### src/rtl/uart_pkg.sv
// Shared UART definitions: frame FSM states and line levels, common to uart_tx and uart_rx.
package uart_pkg;

    typedef enum logic [2:0] {
        IDLE,
        START,
        DATA,
        PARITY,
        STOP
    } uart_state_e;

    localparam logic IDLE_LEVEL  = 1'b1;
    localparam logic START_LEVEL = 1'b0;
    localparam logic STOP_LEVEL  = 1'b1;

endpackage

### src/rtl/uart_baud_gen.sv
// Bit-period divider: counts 0..BAUD_DIV-1 while enabled and flags the last cycle of each period.
// The tick is registered in lockstep with the counter, so it is high exactly when the count is BAUD_DIV-1.
module uart_baud_gen #(
    parameter int BAUD_DIV = 16
) (
    input  logic clk,
    input  logic rst_n,
    input  logic clear_i,
    input  logic enable_i,
    output logic tick_o
);

    localparam int CW = (BAUD_DIV > 1) ? $clog2(BAUD_DIV) : 1;
    localparam logic [CW-1:0] LAST = CW'(BAUD_DIV - 1);

    logic [CW-1:0] cnt_q, cnt_d;
    logic          tick_q;

    // NOTE: every always_comb output gets a default first so no path can infer a latch.
    always_comb begin
        cnt_d = cnt_q;
        if (clear_i) begin
            cnt_d = '0;
        end else if (enable_i) begin
            cnt_d = (cnt_q == LAST) ? '0 : cnt_q + 1'b1;
        end
    end

    // NOTE: sequential state uses non-blocking assignments only, so every register samples pre-edge values.
    always_ff @(posedge clk or negedge rst_n) begin
        if (!rst_n) begin
            cnt_q  <= '0;
            tick_q <= 1'b0;
        end else begin
            cnt_q  <= cnt_d;
            tick_q <= (cnt_d == LAST);
        end
    end

    assign tick_o = tick_q;

endmodule

### src/rtl/uart_tx.sv
// UART transmitter: valid/ready byte input, LSB-first serial frame with start, data, optional parity, stop.
// Define UART_TX_PARITY_EN for an 11-bit frame with parity; otherwise 8N1 and p_sel is ignored.
module uart_tx
    import uart_pkg::*;
#(
    parameter int BAUD_DIV = 16,
    parameter int DATA_W   = 8
) (
    input  logic              clk,
    input  logic              reset,
    input  logic              tx_valid,
    input  logic [DATA_W-1:0] tx_data,
    input  logic              p_sel,
    output logic              tx_ready,
    output logic              tx,
    output logic              tx_busy,
    output logic              baud_tick
);

    localparam int BW = (DATA_W > 1) ? $clog2(DATA_W) : 1;
    localparam logic [BW-1:0] LAST_BIT = BW'(DATA_W - 1);

    uart_state_e       state_q;
    logic [DATA_W-1:0] shreg_q;
    logic [BW-1:0]     bit_cnt_q;
    logic              tx_q;
    logic              ready_q;
    logic              busy_q;
    logic              accept;
    logic              tick;

    assign accept = tx_valid && ready_q;

    uart_baud_gen #(
        .BAUD_DIV(BAUD_DIV)
    ) u_baud_gen (
        .clk     (clk),
        .rst_n   (reset),
        .clear_i (accept),
        .enable_i(state_q != IDLE),
        .tick_o  (tick)
    );

`ifdef UART_TX_PARITY_EN
    logic par_q;

    // Parity is fixed at accept time because the data bits are shifted away during the frame.
    always_ff @(posedge clk or negedge reset) begin
        if (!reset) begin
            par_q <= 1'b0;
        end else if (accept) begin
            par_q <= (^tx_data) ^ p_sel;
        end
    end
`else
    logic unused_p_sel;
    assign unused_p_sel = p_sel;
`endif

    // NOTE: the shift register is reset too; it is a handful of flops, and a known value keeps the line clean.
    always_ff @(posedge clk or negedge reset) begin
        if (!reset) begin
            state_q   <= IDLE;
            shreg_q   <= '0;
            bit_cnt_q <= '0;
            tx_q      <= IDLE_LEVEL;
            ready_q   <= 1'b1;
            busy_q    <= 1'b0;
        end else begin
            case (state_q)
                IDLE: begin
                    if (accept) begin
                        state_q   <= START;
                        shreg_q   <= tx_data;
                        bit_cnt_q <= '0;
                        tx_q      <= START_LEVEL;
                        ready_q   <= 1'b0;
                        busy_q    <= 1'b1;
                    end
                end
                START: begin
                    if (tick) begin
                        state_q <= DATA;
                        tx_q    <= shreg_q[0];
                    end
                end
                DATA: begin
                    if (tick) begin
                        shreg_q   <= shreg_q >> 1;
                        bit_cnt_q <= bit_cnt_q + 1'b1;
                        if (bit_cnt_q == LAST_BIT) begin
`ifdef UART_TX_PARITY_EN
                            state_q <= PARITY;
                            tx_q    <= par_q;
`else
                            state_q <= STOP;
                            tx_q    <= STOP_LEVEL;
`endif
                        end else begin
                            tx_q <= shreg_q[1];
                        end
                    end
                end
                PARITY: begin
                    if (tick) begin
                        state_q <= STOP;
                        tx_q    <= STOP_LEVEL;
                    end
                end
                STOP: begin
                    if (tick) begin
                        state_q <= IDLE;
                        ready_q <= 1'b1;
                        busy_q  <= 1'b0;
                    end
                end
                default: begin
                    state_q <= IDLE;
                    tx_q    <= IDLE_LEVEL;
                    ready_q <= 1'b1;
                    busy_q  <= 1'b0;
                end
            endcase
        end
    end

    assign tx        = tx_q;
    assign tx_ready  = ready_q;
    assign tx_busy   = busy_q;
    assign baud_tick = tick;

endmodule

### config.mk
export PLATFORM = asap7
export DESIGN_NAME = uart_tx
export DESIGN_NICKNAME = d
export VERILOG_FILES = /design/src/rtl/uart_pkg.sv /design/src/rtl/uart_baud_gen.sv /design/src/rtl/uart_tx.sv
export SDC_FILE = /design/constraint.sdc
export NUM_CORES = 1
export LEC_CHECK = 0
export ABC_AREA = 1
export BUFFER_PORTS_ARGS = -buffer_cell BUFx2_ASAP7_75t_R
export CORE_MARGIN = 1.5
export CORE_UTILIZATION = 35
export CORNER = BC
export CTS_CLUSTER_DIAMETER = 20
export DETAILED_ROUTE_END_ITERATION = 10
export PLACE_DENSITY_LB_ADDON = 0.2
export SLEW_MARGIN = 40
export SYNTH_ARGS = -nofsm -noshare
export SYNTH_HDL_FRONTEND = slang
export SYNTH_SLANG_ARGS = --single-unit
### constraint.sdc
# times in ps, capacitances in fF
create_clock -name clk -period 219 [get_ports clk]
set_input_delay 10.95 -clock clk [delete_from_list [all_inputs] [get_ports clk]]
set_output_delay 10.95 -clock clk [all_outputs]
set_load 5 [all_outputs]
==> impl_metrics.json, run 1 <==
{
  "status": "finished clean",
  "clk_path_buf_depth": 2,
  "syn_area_sq_um": 21.0,
  "clock.fmax_mhz": 5040,
  "routed_via_density": 5.31,
  "cts.sinks": 22,
  "fin_hold_ws_ps": 7.53,
  "slew_violations": 0,
  "totalWireLength_microns": 339,
  "cts_resized": 0,
  "dp.final_hpwl_microns": 248,
  "cpMostUsedCell": "NAND2x2",
  "wl_m3_microns": 161,
  "num_antenna_cells": 0,
  "clk_pin_slew_ps": 30,
  "pre_cts_slack_ps": 24.5,
  "worstPathArrival_ps": 233,
  "crit_path_end_kind": "flop",
  "drt_iter0_drc": 45,
  "ys_seq_area_frac": 0.398,
  "power_leakage_nw": 12.3,
  "critPathBufInv": 0,
  "rows": 28,
  "dp.cells": 232,
  "cp-start-kind": "flop",
  "slowest_delay_ps": 73,
  "io_buffer_count": 14,
  "maxCapViolCount": 0,
  "core_sq_um": 58.4,
  "grt_overflow": 0,
  "crit_type": "flop to flop",
  "pin_count": 16,
  "power_density_nw_per_um2": 35400,
  "grt_max_degree": 21,
  "crit_start": "state_q[0]",
  "initial_core_util": 0.359,
  "min_period_ps": 198,
  "numCtsBuffers": 3,
  "route.m4.wl_microns": 14,
  "final_nets": 208,
  "rsz0062_at_grt": "no",
  "grt_pass1_wl_microns": 573,
  "finalHoldViolCount": 0,
  "grt_usage": 0.0389,
  "finalCritPeriodShare": 0.905,
  "yosys_warnings": 1,
  "avgSynthCellArea_sq_um": 0.147,
  "synth_cell_types": 27,
  "critical_path.top_delay_family": "simple AND/OR/NAND/NOR gates",
  "syn-instance-count": 143,
  "dr.pass1.iters": 2,
  "design.die.area_sq_um": 115,
  "drive_gt1_frac": 0.364,
  "hp-class": "input pin to flop",
  "drc": 0,
  "ys_ff_latch": 22,
  "htree_levels": 1,
  "relSlewSlack": 0.783,
  "utilization": 0.433,
  "cp_max_fo": 14,
  "cts_tree": "done",
  "place_area_sq_um": 23.9,
  "peakVddDrop_uv": 6320,
  "die_y_microns": 10.7,
  "crit_slowest_cell": "DFFASRHQNx1",
  "gp_congestion": 0.505,
  "power_mw": 0.894,
  "fin_ws_ps": 20.7,
  "final_common_cell": "BUFx2",
  "wl_m2_microns": 147,
  "finalSetupViolCount": 0,
  "design_area_sq_um": 25.3,
  "hold_start": "tx_valid",
  "wl_per_cell_microns": 1.35,
  "crit_chain": "AND3x4 -> NAND2x2 -> NAND2x2 -> NAND2x1 -> OAI21x1",
  "clock_latency_ps": 36,
  "skew_ps": 3.35,
  "final_antenna_net_count": 0,
  "die_w_microns": 10.7,
  "r2r-start": "state_q[0]",
  "num_vias": 1333,
  "grt_pass1_vias": 1324,
  "area_growth_pct": 20.4,
  "setup-tns-final_ps": 0,
  "ctsRootBufferMaster": "BUFx2",
  "final_cell_mix": "32 x BUFx2, 22 x DFFASRHQNx1, 22 x TIEHIx1, 20 x NAND2x1",
  "instances_no_fill": 251,
  "critPathRequiredTime_ps": 254,
  "postCtsSetupBuffers": 0,
  "tightest_slew_ps": 69.3
}
==> registers in the layout, summed over array words and instances, names as in the netlist <==
name / cells
shreg_q: 8
u_baud_gen.cnt_q: 4
bit_cnt_q: 3
state_q: 3
tx: 1
tx_busy: 1
tx_ready: 1
u_baud_gen.tick_o: 1
==> power by group <==
group | total (mW) | internal (mW) | switching (mW) | leakage (nW)
Clock | 0.0720 | 0.0215 | 0.0506 | 0.179
Sequential | 0.295 | 0.226 | 0.0691 | 2.49
Combinational | 0.527 | 0.212 | 0.314 | 9.67
Total | 0.894 | 0.460 | 0.434 | 12.3
==> path summary, 6_finish.rpt <==
| check | to | cells after the start | slack [ps] |
|---|---|---|---|
| max in group asynchronous | tx_busy | 6 | 158 |
| min reg2reg | tx_busy | 1 | 39 |
| max reg2reg | bit_cnt_q[1] | 5 | 21 |
| min in group asynchronous | tx_ready | 5 | 10 |
| max | bit_cnt_q[1] | 5 | 21 |
| min | u_baud_gen.cnt_q[3] | 5 | 8 |
==> Yosys cell counts <==
master       number  area, sq um
AO21x1            2        0.175
INVx6             1        0.117
OR2x2             1       0.0875
XOR2x2            1        0.160
NOR2x2            3        0.437
INVx2             1       0.0583
AND3x1            8        0.700
OA21x2            9        0.919
AO22x1            1        0.131
AND2x2            4        0.350
DFFASRHQNx1      22         8.34
INVx3             1       0.0729
BUFx12f           2        0.525
INVx4             1       0.0875
OAI21x1          14         1.63
BUFx6f            2        0.292
INVx1            14        0.612
NOR2x1            8        0.700
NAND2x2          10         1.46
NAND3x1           2        0.321
TIEHIx1           1       0.0437
NAND2x1          20         1.75
INVx5             1        0.102
BUFx4f            1        0.117
AND3x4            1        0.204
AOI21x1          11         1.28
NAND3x2           1        0.292
==> timing repair <==
item | CTS | global route
hold endpoints to repair | 33 | 0
setup endpoints to repair | 0 | 0
hold buffers | 15 | 0
==> final cells by class <==
cell class,instances,area (sq um)
fillers,327,33.1
multi-input cells,96,10.6
flip-flops and latches,22,8.34
repair buffers,32,2.38
well taps,56,1.63
inverters,19,1.05
tie cells,22,0.962
clock buffers,3,0.219
clock inverters,1,0.0729
==> worst reg2reg max path, stage by stage (launching register included) <==
cell,delay (ps)
DFFASRHQNx1,73
AND3x4,38
NAND2x2,18
NAND2x2,31
NAND2x1,27
OAI21x1,10
==> cells by family after synthesis <==
family,share of synthesized area
AOI/OAI and AO/OA,0.197
xor gates and xnor gates,0.00765
buffers and inverters,0.0946
DFF,0.398
other,0.00209
and+or+nand+nor,0.300
==> routing by layer <==
metal | GRT usage | vias up | part of all wire
M2 | 0.0880 | 753 | 0.43
M1 | - | 534 | -
M4 | 0.00784 | 11 | 0.041
M3 | 0.0760 | 35 | 0.47
M7 | 0 | - | 0
M5 | 0.0181 | 0 | 0.044
M6 | 0 | 0 | 0
Note: power is estimated with default switching activity, not from simulation.
==> inputs of run 2 (changes only) <==
--- a/config.mk
+++ b/config.mk
@@ -8,7 +8,7 @@
 export ABC_AREA = 1
 export BUFFER_PORTS_ARGS = -buffer_cell BUFx2_ASAP7_75t_R
 export CORE_MARGIN = 1.5
-export CORE_UTILIZATION = 35
+export CORE_UTILIZATION = 39
 export CORNER = BC
 export CTS_CLUSTER_DIAMETER = 20
 export DETAILED_ROUTE_END_ITERATION = 10
==> impl_metrics.json, run 2 (synthesized netlist as in run 1, its figures left out) <==
{
  "status": "finished clean",
  "crit_end": "bit_cnt_q[2]",
  "worstPathArrival_ps": 226,
  "final_antenna_net_count": 0,
  "num_antenna_cells": 0,
  "clock.fmax_mhz": 5190,
  "finalCritPeriodShare": 0.880,
  "regToRegSetupSlack_ps": 26,
  "critPathBufInv": 0,
  "grt_usage": 0.0423,
  "design.die.area_sq_um": 107,
  "htree_levels": 1,
  "finalHoldViolCount": 0,
  "maxCapViolCount": 0,
  "critPathRequiredTime_ps": 252,
  "utilization": 0.492,
  "crit_path_end_kind": "flop",
  "crit_start": "state_q[0]",
  "num_vias": 1329,
  "area_growth_pct": 20.1,
  "r2r_cells": 5,
  "slowest_delay_ps": 67,
  "grt_max_degree": 21,
  "route.m4.wl_microns": 20,
  "io_buffer_count": 14,
  "power_density_nw_per_um2": 36400,
  "setup-tns-final_ps": 0,
  "cts_hold_buf": 13,
  "ctsRootBufferMaster": "BUFx2",
  "numCtsBuffers": 3,
  "regMostFlops": "shreg_q",
  "dp.final_hpwl_microns": 257,
  "cts.sinks": 22,
  "final_nets": 207,
  "cp-start-kind": "flop",
  "grt_pass1_vias": 1326,
  "rsz0062_at_grt": "no",
  "drive_gt1_frac": 0.361,
  "crit_cells": 5,
  "totalWireLength_microns": 347,
  "worstReg2RegEnd": "bit_cnt_q[2]",
  "rows": 26,
  "crit_chain": "AND3x4 -> NAND2x2 -> NAND2x2 -> NAND2x1 -> OAI21x1",
  "wl_m3_microns": 168,
  "relSlewSlack": 0.783,
  "gp_congestion": 0.504,
  "top_layer_used": "M5",
  "cpMostUsedCell": "NAND2x2",
  "drc": 0,
  "clk_pin_slew_ps": 29,
  "wl_per_cell_microns": 1.41,
  "regArea_sq_um": 8.34,
  "multi_input_area_sq_um": 10.6,
  "pin_count": 16,
  "crit_type": "flop to flop",
  "drt_iter0_drc": 11,
  "dr.pass1.iters": 4,
  "power_leakage_nw": 12.4,
  "postCtsSetupBuffers": 0,
  "wl_m2_microns": 143,
  "r2r-start": "state_q[0]",
  "die_w_microns": 10.3,
  "pre_cts_slack_ps": 29.5,
  "crit_slowest_cell": "DFFASRHQNx1",
  "routed_via_density": 5.40,
  "reg_top3": "shreg_q x8, u_baud_gen.cnt_q x4",
  "largest_reg_flops": 8,
  "core_sq_um": 51.2,
  "grt_overflow": 0,
  "finalSetupViolCount": 0,
  "peakVddDrop_uv": 6130,
  "initial_core_util": 0.410,
  "clock_latency_ps": 36,
  "critical_path.top_delay_family": "simple AND/OR/NAND/NOR gates",
  "cts_tree": "done",
  "clk_path_buf_depth": 2,
  "fin_ws_ps": 26.2,
  "hp-class": "input pin to asynchronous set/reset pin",
  "cts_resized": 0,
  "slew_violations": 0,
  "tightest_slew_ps": 69.3,
  "cp_max_fo": 14,
  "skew_ps": 3.23,
  "grt_pass1_wl_microns": 594,
  "min_period_ps": 193,
  "die_y_microns": 10.3,
  "final_cell_mix": "30 x BUFx2, 22 x DFFASRHQNx1, 22 x TIEHIx1, 20 x NAND2x1",
  "final_common_cell": "BUFx2",
  "n_fill_cell": 268
}
==> run 2: where the power goes <==
group	switching (mW)	internal [mW]
registers	0.0594	0.226
logic	0.326	0.214
clock network	0.0501	0.0393
==> run 2: worst min path at each step <==
stage / startpoint / to / slack, ps / cells after the start
floorplan: reset / tx / -15 / 0
global placement: reset / bit_cnt_q[1] / 24 / 1
detailed placement: reset / bit_cnt_q[1] / 24 / 1
CTS: reset / tx_ready / 0.6 / 4
global route: reset / tx_ready / 0.9 / 4
finish: reset / tx_ready / 0.07 / 4
==> run 2: worst min-delay path: cells and delay by family <==
family / cells / cell delay (ps)
buffers and inverters: 4 / 49
==> run 2: final cells by class <==
cell class | instances | area share
Tap cell | 52 | 0.0602
Timing Repair Buffer | 31 | 0.0921
Sequential cell | 22 | 0.331
Inverter | 19 | 0.0417
Clock buffer | 4 | 0.0156
Tie cell | 22 | 0.0382
Multi-Input combinational cell | 96 | 0.421
==> run 2: metal layers <==
| metal | vias up | GRT usage |
|---|---|---|
| M2 | 737 | 0.0908 |
| M4 | 14 | 0.0119 |
| M7 | - | 0 |
| M3 | 46 | 0.0841 |
| M6 | 0 | 0 |
| M5 | 0 | 0.0181 |
| M1 | 532 | - |
==> run 2: per-stage QoR <==
step                std cells  total power [mW]  hold slack, ps  cell area [sq um]
CTS                       246             0.921           0.643               25.2
finish                    246             0.915          0.0684               25.2
global placement          229             0.821            24.0               23.8
global route              246             0.951           0.901               25.2
floorplan                 164             0.803           -14.8               21.9
detailed placement        229             0.830            24.3               23.8
==> inputs of run 3 (changes only) <==
--- a/config.mk
+++ b/config.mk
@@ -16,4 +16,6 @@
 export SLEW_MARGIN = 40
 export SYNTH_ARGS = -nofsm -noshare
 export SYNTH_HDL_FRONTEND = slang
+export SYNTH_HIERARCHICAL = 1
+export SYNTH_MINIMUM_KEEP_SIZE = 0
 export SYNTH_SLANG_ARGS = --single-unit
==> impl_metrics.json, run 3 <==
{
  "status": "finished clean",
  "grt_overflow": 0,
  "ctsRootBufferMaster": "BUFx2",
  "hold_start": "tx_data[7]",
  "skew_ps": 2.95,
  "core_sq_um": 54.3,
  "regToRegSetupSlack_ps": 13,
  "io_buffer_count": 14,
  "htree_levels": 1,
  "num_antenna_cells": 0,
  "grt_max_degree": 21,
  "grt_pass1_vias": 1390,
  "synth_most_common_cell": "INVx1",
  "tightest_slew_ps": 75.2,
  "cp_max_fo": 17,
  "crit_type": "flop to flop",
  "n_fill_cell": 316,
  "yosys_warnings": 33,
  "slowest_delay_ps": 68,
  "utilization": 0.480,
  "regMostFlops": "shreg_q",
  "grt_pass1_wl_microns": 585,
  "cts.sinks": 22,
  "route.m4.wl_microns": 11,
  "hold_depth": 5,
  "power_leakage_nw": 12.2,
  "r2r-start": "state_q[1]",
  "rows": 27,
  "relSlewSlack": 0.765,
  "grt_usage": 0.0404,
  "dp.cells": 246,
  "final_common_cell": "BUFx2",
  "clock_latency_ps": 35,
  "finalCritPeriodShare": 0.941,
  "reg_top3": "shreg_q x8, u_baud_gen/cnt_q x4",
  "rsz0062_at_grt": "no",
  "clk_pin_slew_ps": 27,
  "crit_path_end_kind": "flop",
  "fin_hold_ws_ps": 5.88,
  "regArea_sq_um": 8.34,
  "design.die.area_sq_um": 110,
  "setup-tns-final_ps": 0,
  "area_growth_pct": 19.2,
  "synth_ff_type": "DFFASRHQNx1",
  "dp.final_hpwl_microns": 263,
  "pin_count": 16,
  "maxCapViolCount": 0,
  "avgSynthCellArea_sq_um": 0.137,
  "clk_path_buf_depth": 2,
  "gp_congestion": 0.512,
  "cp-start-kind": "flop",
  "totalWireLength_microns": 337,
  "worstPathArrival_ps": 230,
  "wl_m2_microns": 137,
  "drive_gt1_frac": 0.293,
  "dr.pass1.iters": 2,
  "instances_no_fill": 262,
  "ys_seq_area_frac": 0.382,
  "drc": 0,
  "wl_per_cell_microns": 1.29,
  "die_w_microns": 10.5,
  "hp-class": "input pin to flop",
  "postCtsSetupBuffers": 0,
  "slew_violations": 0,
  "ys_ff_latch": 22,
  "min_period_ps": 206,
  "critPathBufInv": 0,
  "num_vias": 1367,
  "finalHoldViolCount": 0,
  "final_nets": 222,
  "drt_iter0_drc": 27,
  "yosysTopAreaCell": "DFFASRHQNx1",
  "power_density_nw_per_um2": 39200,
  "largest_reg_flops": 8,
  "crit_chain": "NAND2x2 -> NOR2x2 -> NAND2x2 -> NAND2x2 -> NOR2x2 -> NOR2x1 -> AOI21x1",
  "synth_top_area_share": 0.382,
  "synthTopCellsByArea": "DFFASRHQNx1 38%, NOR2x1 8.0%, OAI21x1 6.4%, AOI21x1 5.3%, NAND2x1 5.2%",
  "routed_via_density": 5.22,
  "worstReg2RegEnd": "shreg_q[6]",
  "finalSetupViolCount": 0,
  "cts_tree": "done",
  "critPathRequiredTime_ps": 243,
  "syn-instance-count": 159,
  "cts_resized": 0,
  "min_delay_worst_endpoint": "shreg_q[7]",
  "numCtsBuffers": 3,
  "initial_core_util": 0.402,
  "crit_slowest_cell": "DFFASRHQNx1",
  "ys_async_sr_fraction": 1.00,
  "synth_cell_types": 25,
  "r2r_cells": 7,
  "peakVddDrop_uv": 7150,
  "die_y_microns": 10.5,
  "critical_path.top_delay_family": "simple AND/OR/NAND/NOR gates",
  "wl_m3_microns": 173,
  "final_cell_mix": "30 x BUFx2, 23 x INVx1, 22 x DFFASRHQNx1, 22 x TIEHIx1, 20 x NOR2x1",
  "cpMostUsedCell": "NAND2x2",
  "syn_area_sq_um": 21.9,
  "multi_input_area_sq_um": 11.0,
  "clock.fmax_mhz": 4850,
  "final_antenna_net_count": 0,
  "synthTopCellsByCount": "23 x INVx1, 22 x DFFASRHQNx1, 20 x NOR2x1, 13 x NAND2x1, 12 x OAI21x1"
}
run 3: cell count changes in the layout (fill, tap and decap cells not counted), moves of 3 or more:
| cell | delta |
|---|---|
| INVx1 | +9 |
| NAND3x1 | +4 |
| NOR3x1 | +4 |
| NOR2x1 | +12 |
| INVx2 | +5 |
| NAND2x2 | -5 |
| AND2x2 | -3 |
| NAND2x1 | -7 |
| AND3x1 | -5 |
| AO21x1 | +7 |
| OA21x2 | -5 |
run 3: cells by family (layout without fill, tap and decap cells):
family | count (synthesis) | in the layout | synth area share
buffers and inverters | 38 | 67 | 0.112
and+or+nand+nor | 61 | 61 | 0.324
other | 2 | 22 | 0.00400
AOI/OAI and AO/OA | 36 | 36 | 0.179
DFF | 22 | 22 | 0.382
run 3: layout make-up:
type	count	share of cell area
Inverter	33	0.0638
Tap cell	54	0.0604
Multi-Input combinational cell	97	0.421
Tie cell	22	0.0369
Clock buffer	3	0.00839
Sequential cell	22	0.320
Timing Repair Buffer	31	0.0890
run 3: routing by layer:
| layer | share of wire | track usage | vias to the layer above |
|---|---|---|---|
| M5 | 0.042 | 0.0166 | 0 |
| M1 | - | - | 566 |
| M4 | 0.033 | 0.0102 | 13 |
| M3 | 0.51 | 0.0847 | 38 |
| M7 | 0 | 0 | - |
| M2 | 0.41 | 0.0841 | 750 |
| M6 | 0 | 0 | 0 |
run 3: worst max path at each step:
stage	start	endpoint	slack, ps	cells after the start
3_3_place_gp	state_q[1]	shreg_q[1]	18	7
4_1_cts	state_q[1]	shreg_q[5]	13	7
2_1_floorplan	state_q[0]	bit_cnt_q[1]	45	9
5_1_grt	state_q[1]	shreg_q[6]	2	7
6_report	state_q[1]	shreg_q[6]	13	7
3_5_place_dp	state_q[1]	shreg_q[0]	15	7
run 3: worst register-to-register path, stage by stage, from the launching register on:
cell,delay [ps]
DFFASRHQNx1,68
NAND2x2,24
NOR2x2,12
NAND2x2,13
NAND2x2,11
NOR2x2,35
NOR2x1,21
AOI21x1,12
run 3: through the flow:
stage          instance area, sq um  power, mW  worst slack, ps
6_report                       26.1       1.02             12.9
5_1_grt                        26.1       1.07             1.69
4_1_cts                        26.1       1.03             13.3
3_5_place_dp                   24.9      0.962             15.4
3_3_place_gp                   24.9      0.950             18.0
2_1_floorplan                  22.7      0.931             44.7
run 3: where the power goes:
group	internal, mW	switching (mW)	leakage, nW
Combinational	0.230	0.438	9.60
Clock	0.0188	0.0451	0.130
Sequential	0.235	0.0546	2.50
run 3: timing repair:
action / CTS / global route
hold buffers: 13 / 0
hold endpoints to repair: 30 / 0
endpoints found under the setup margin: 0 / 0
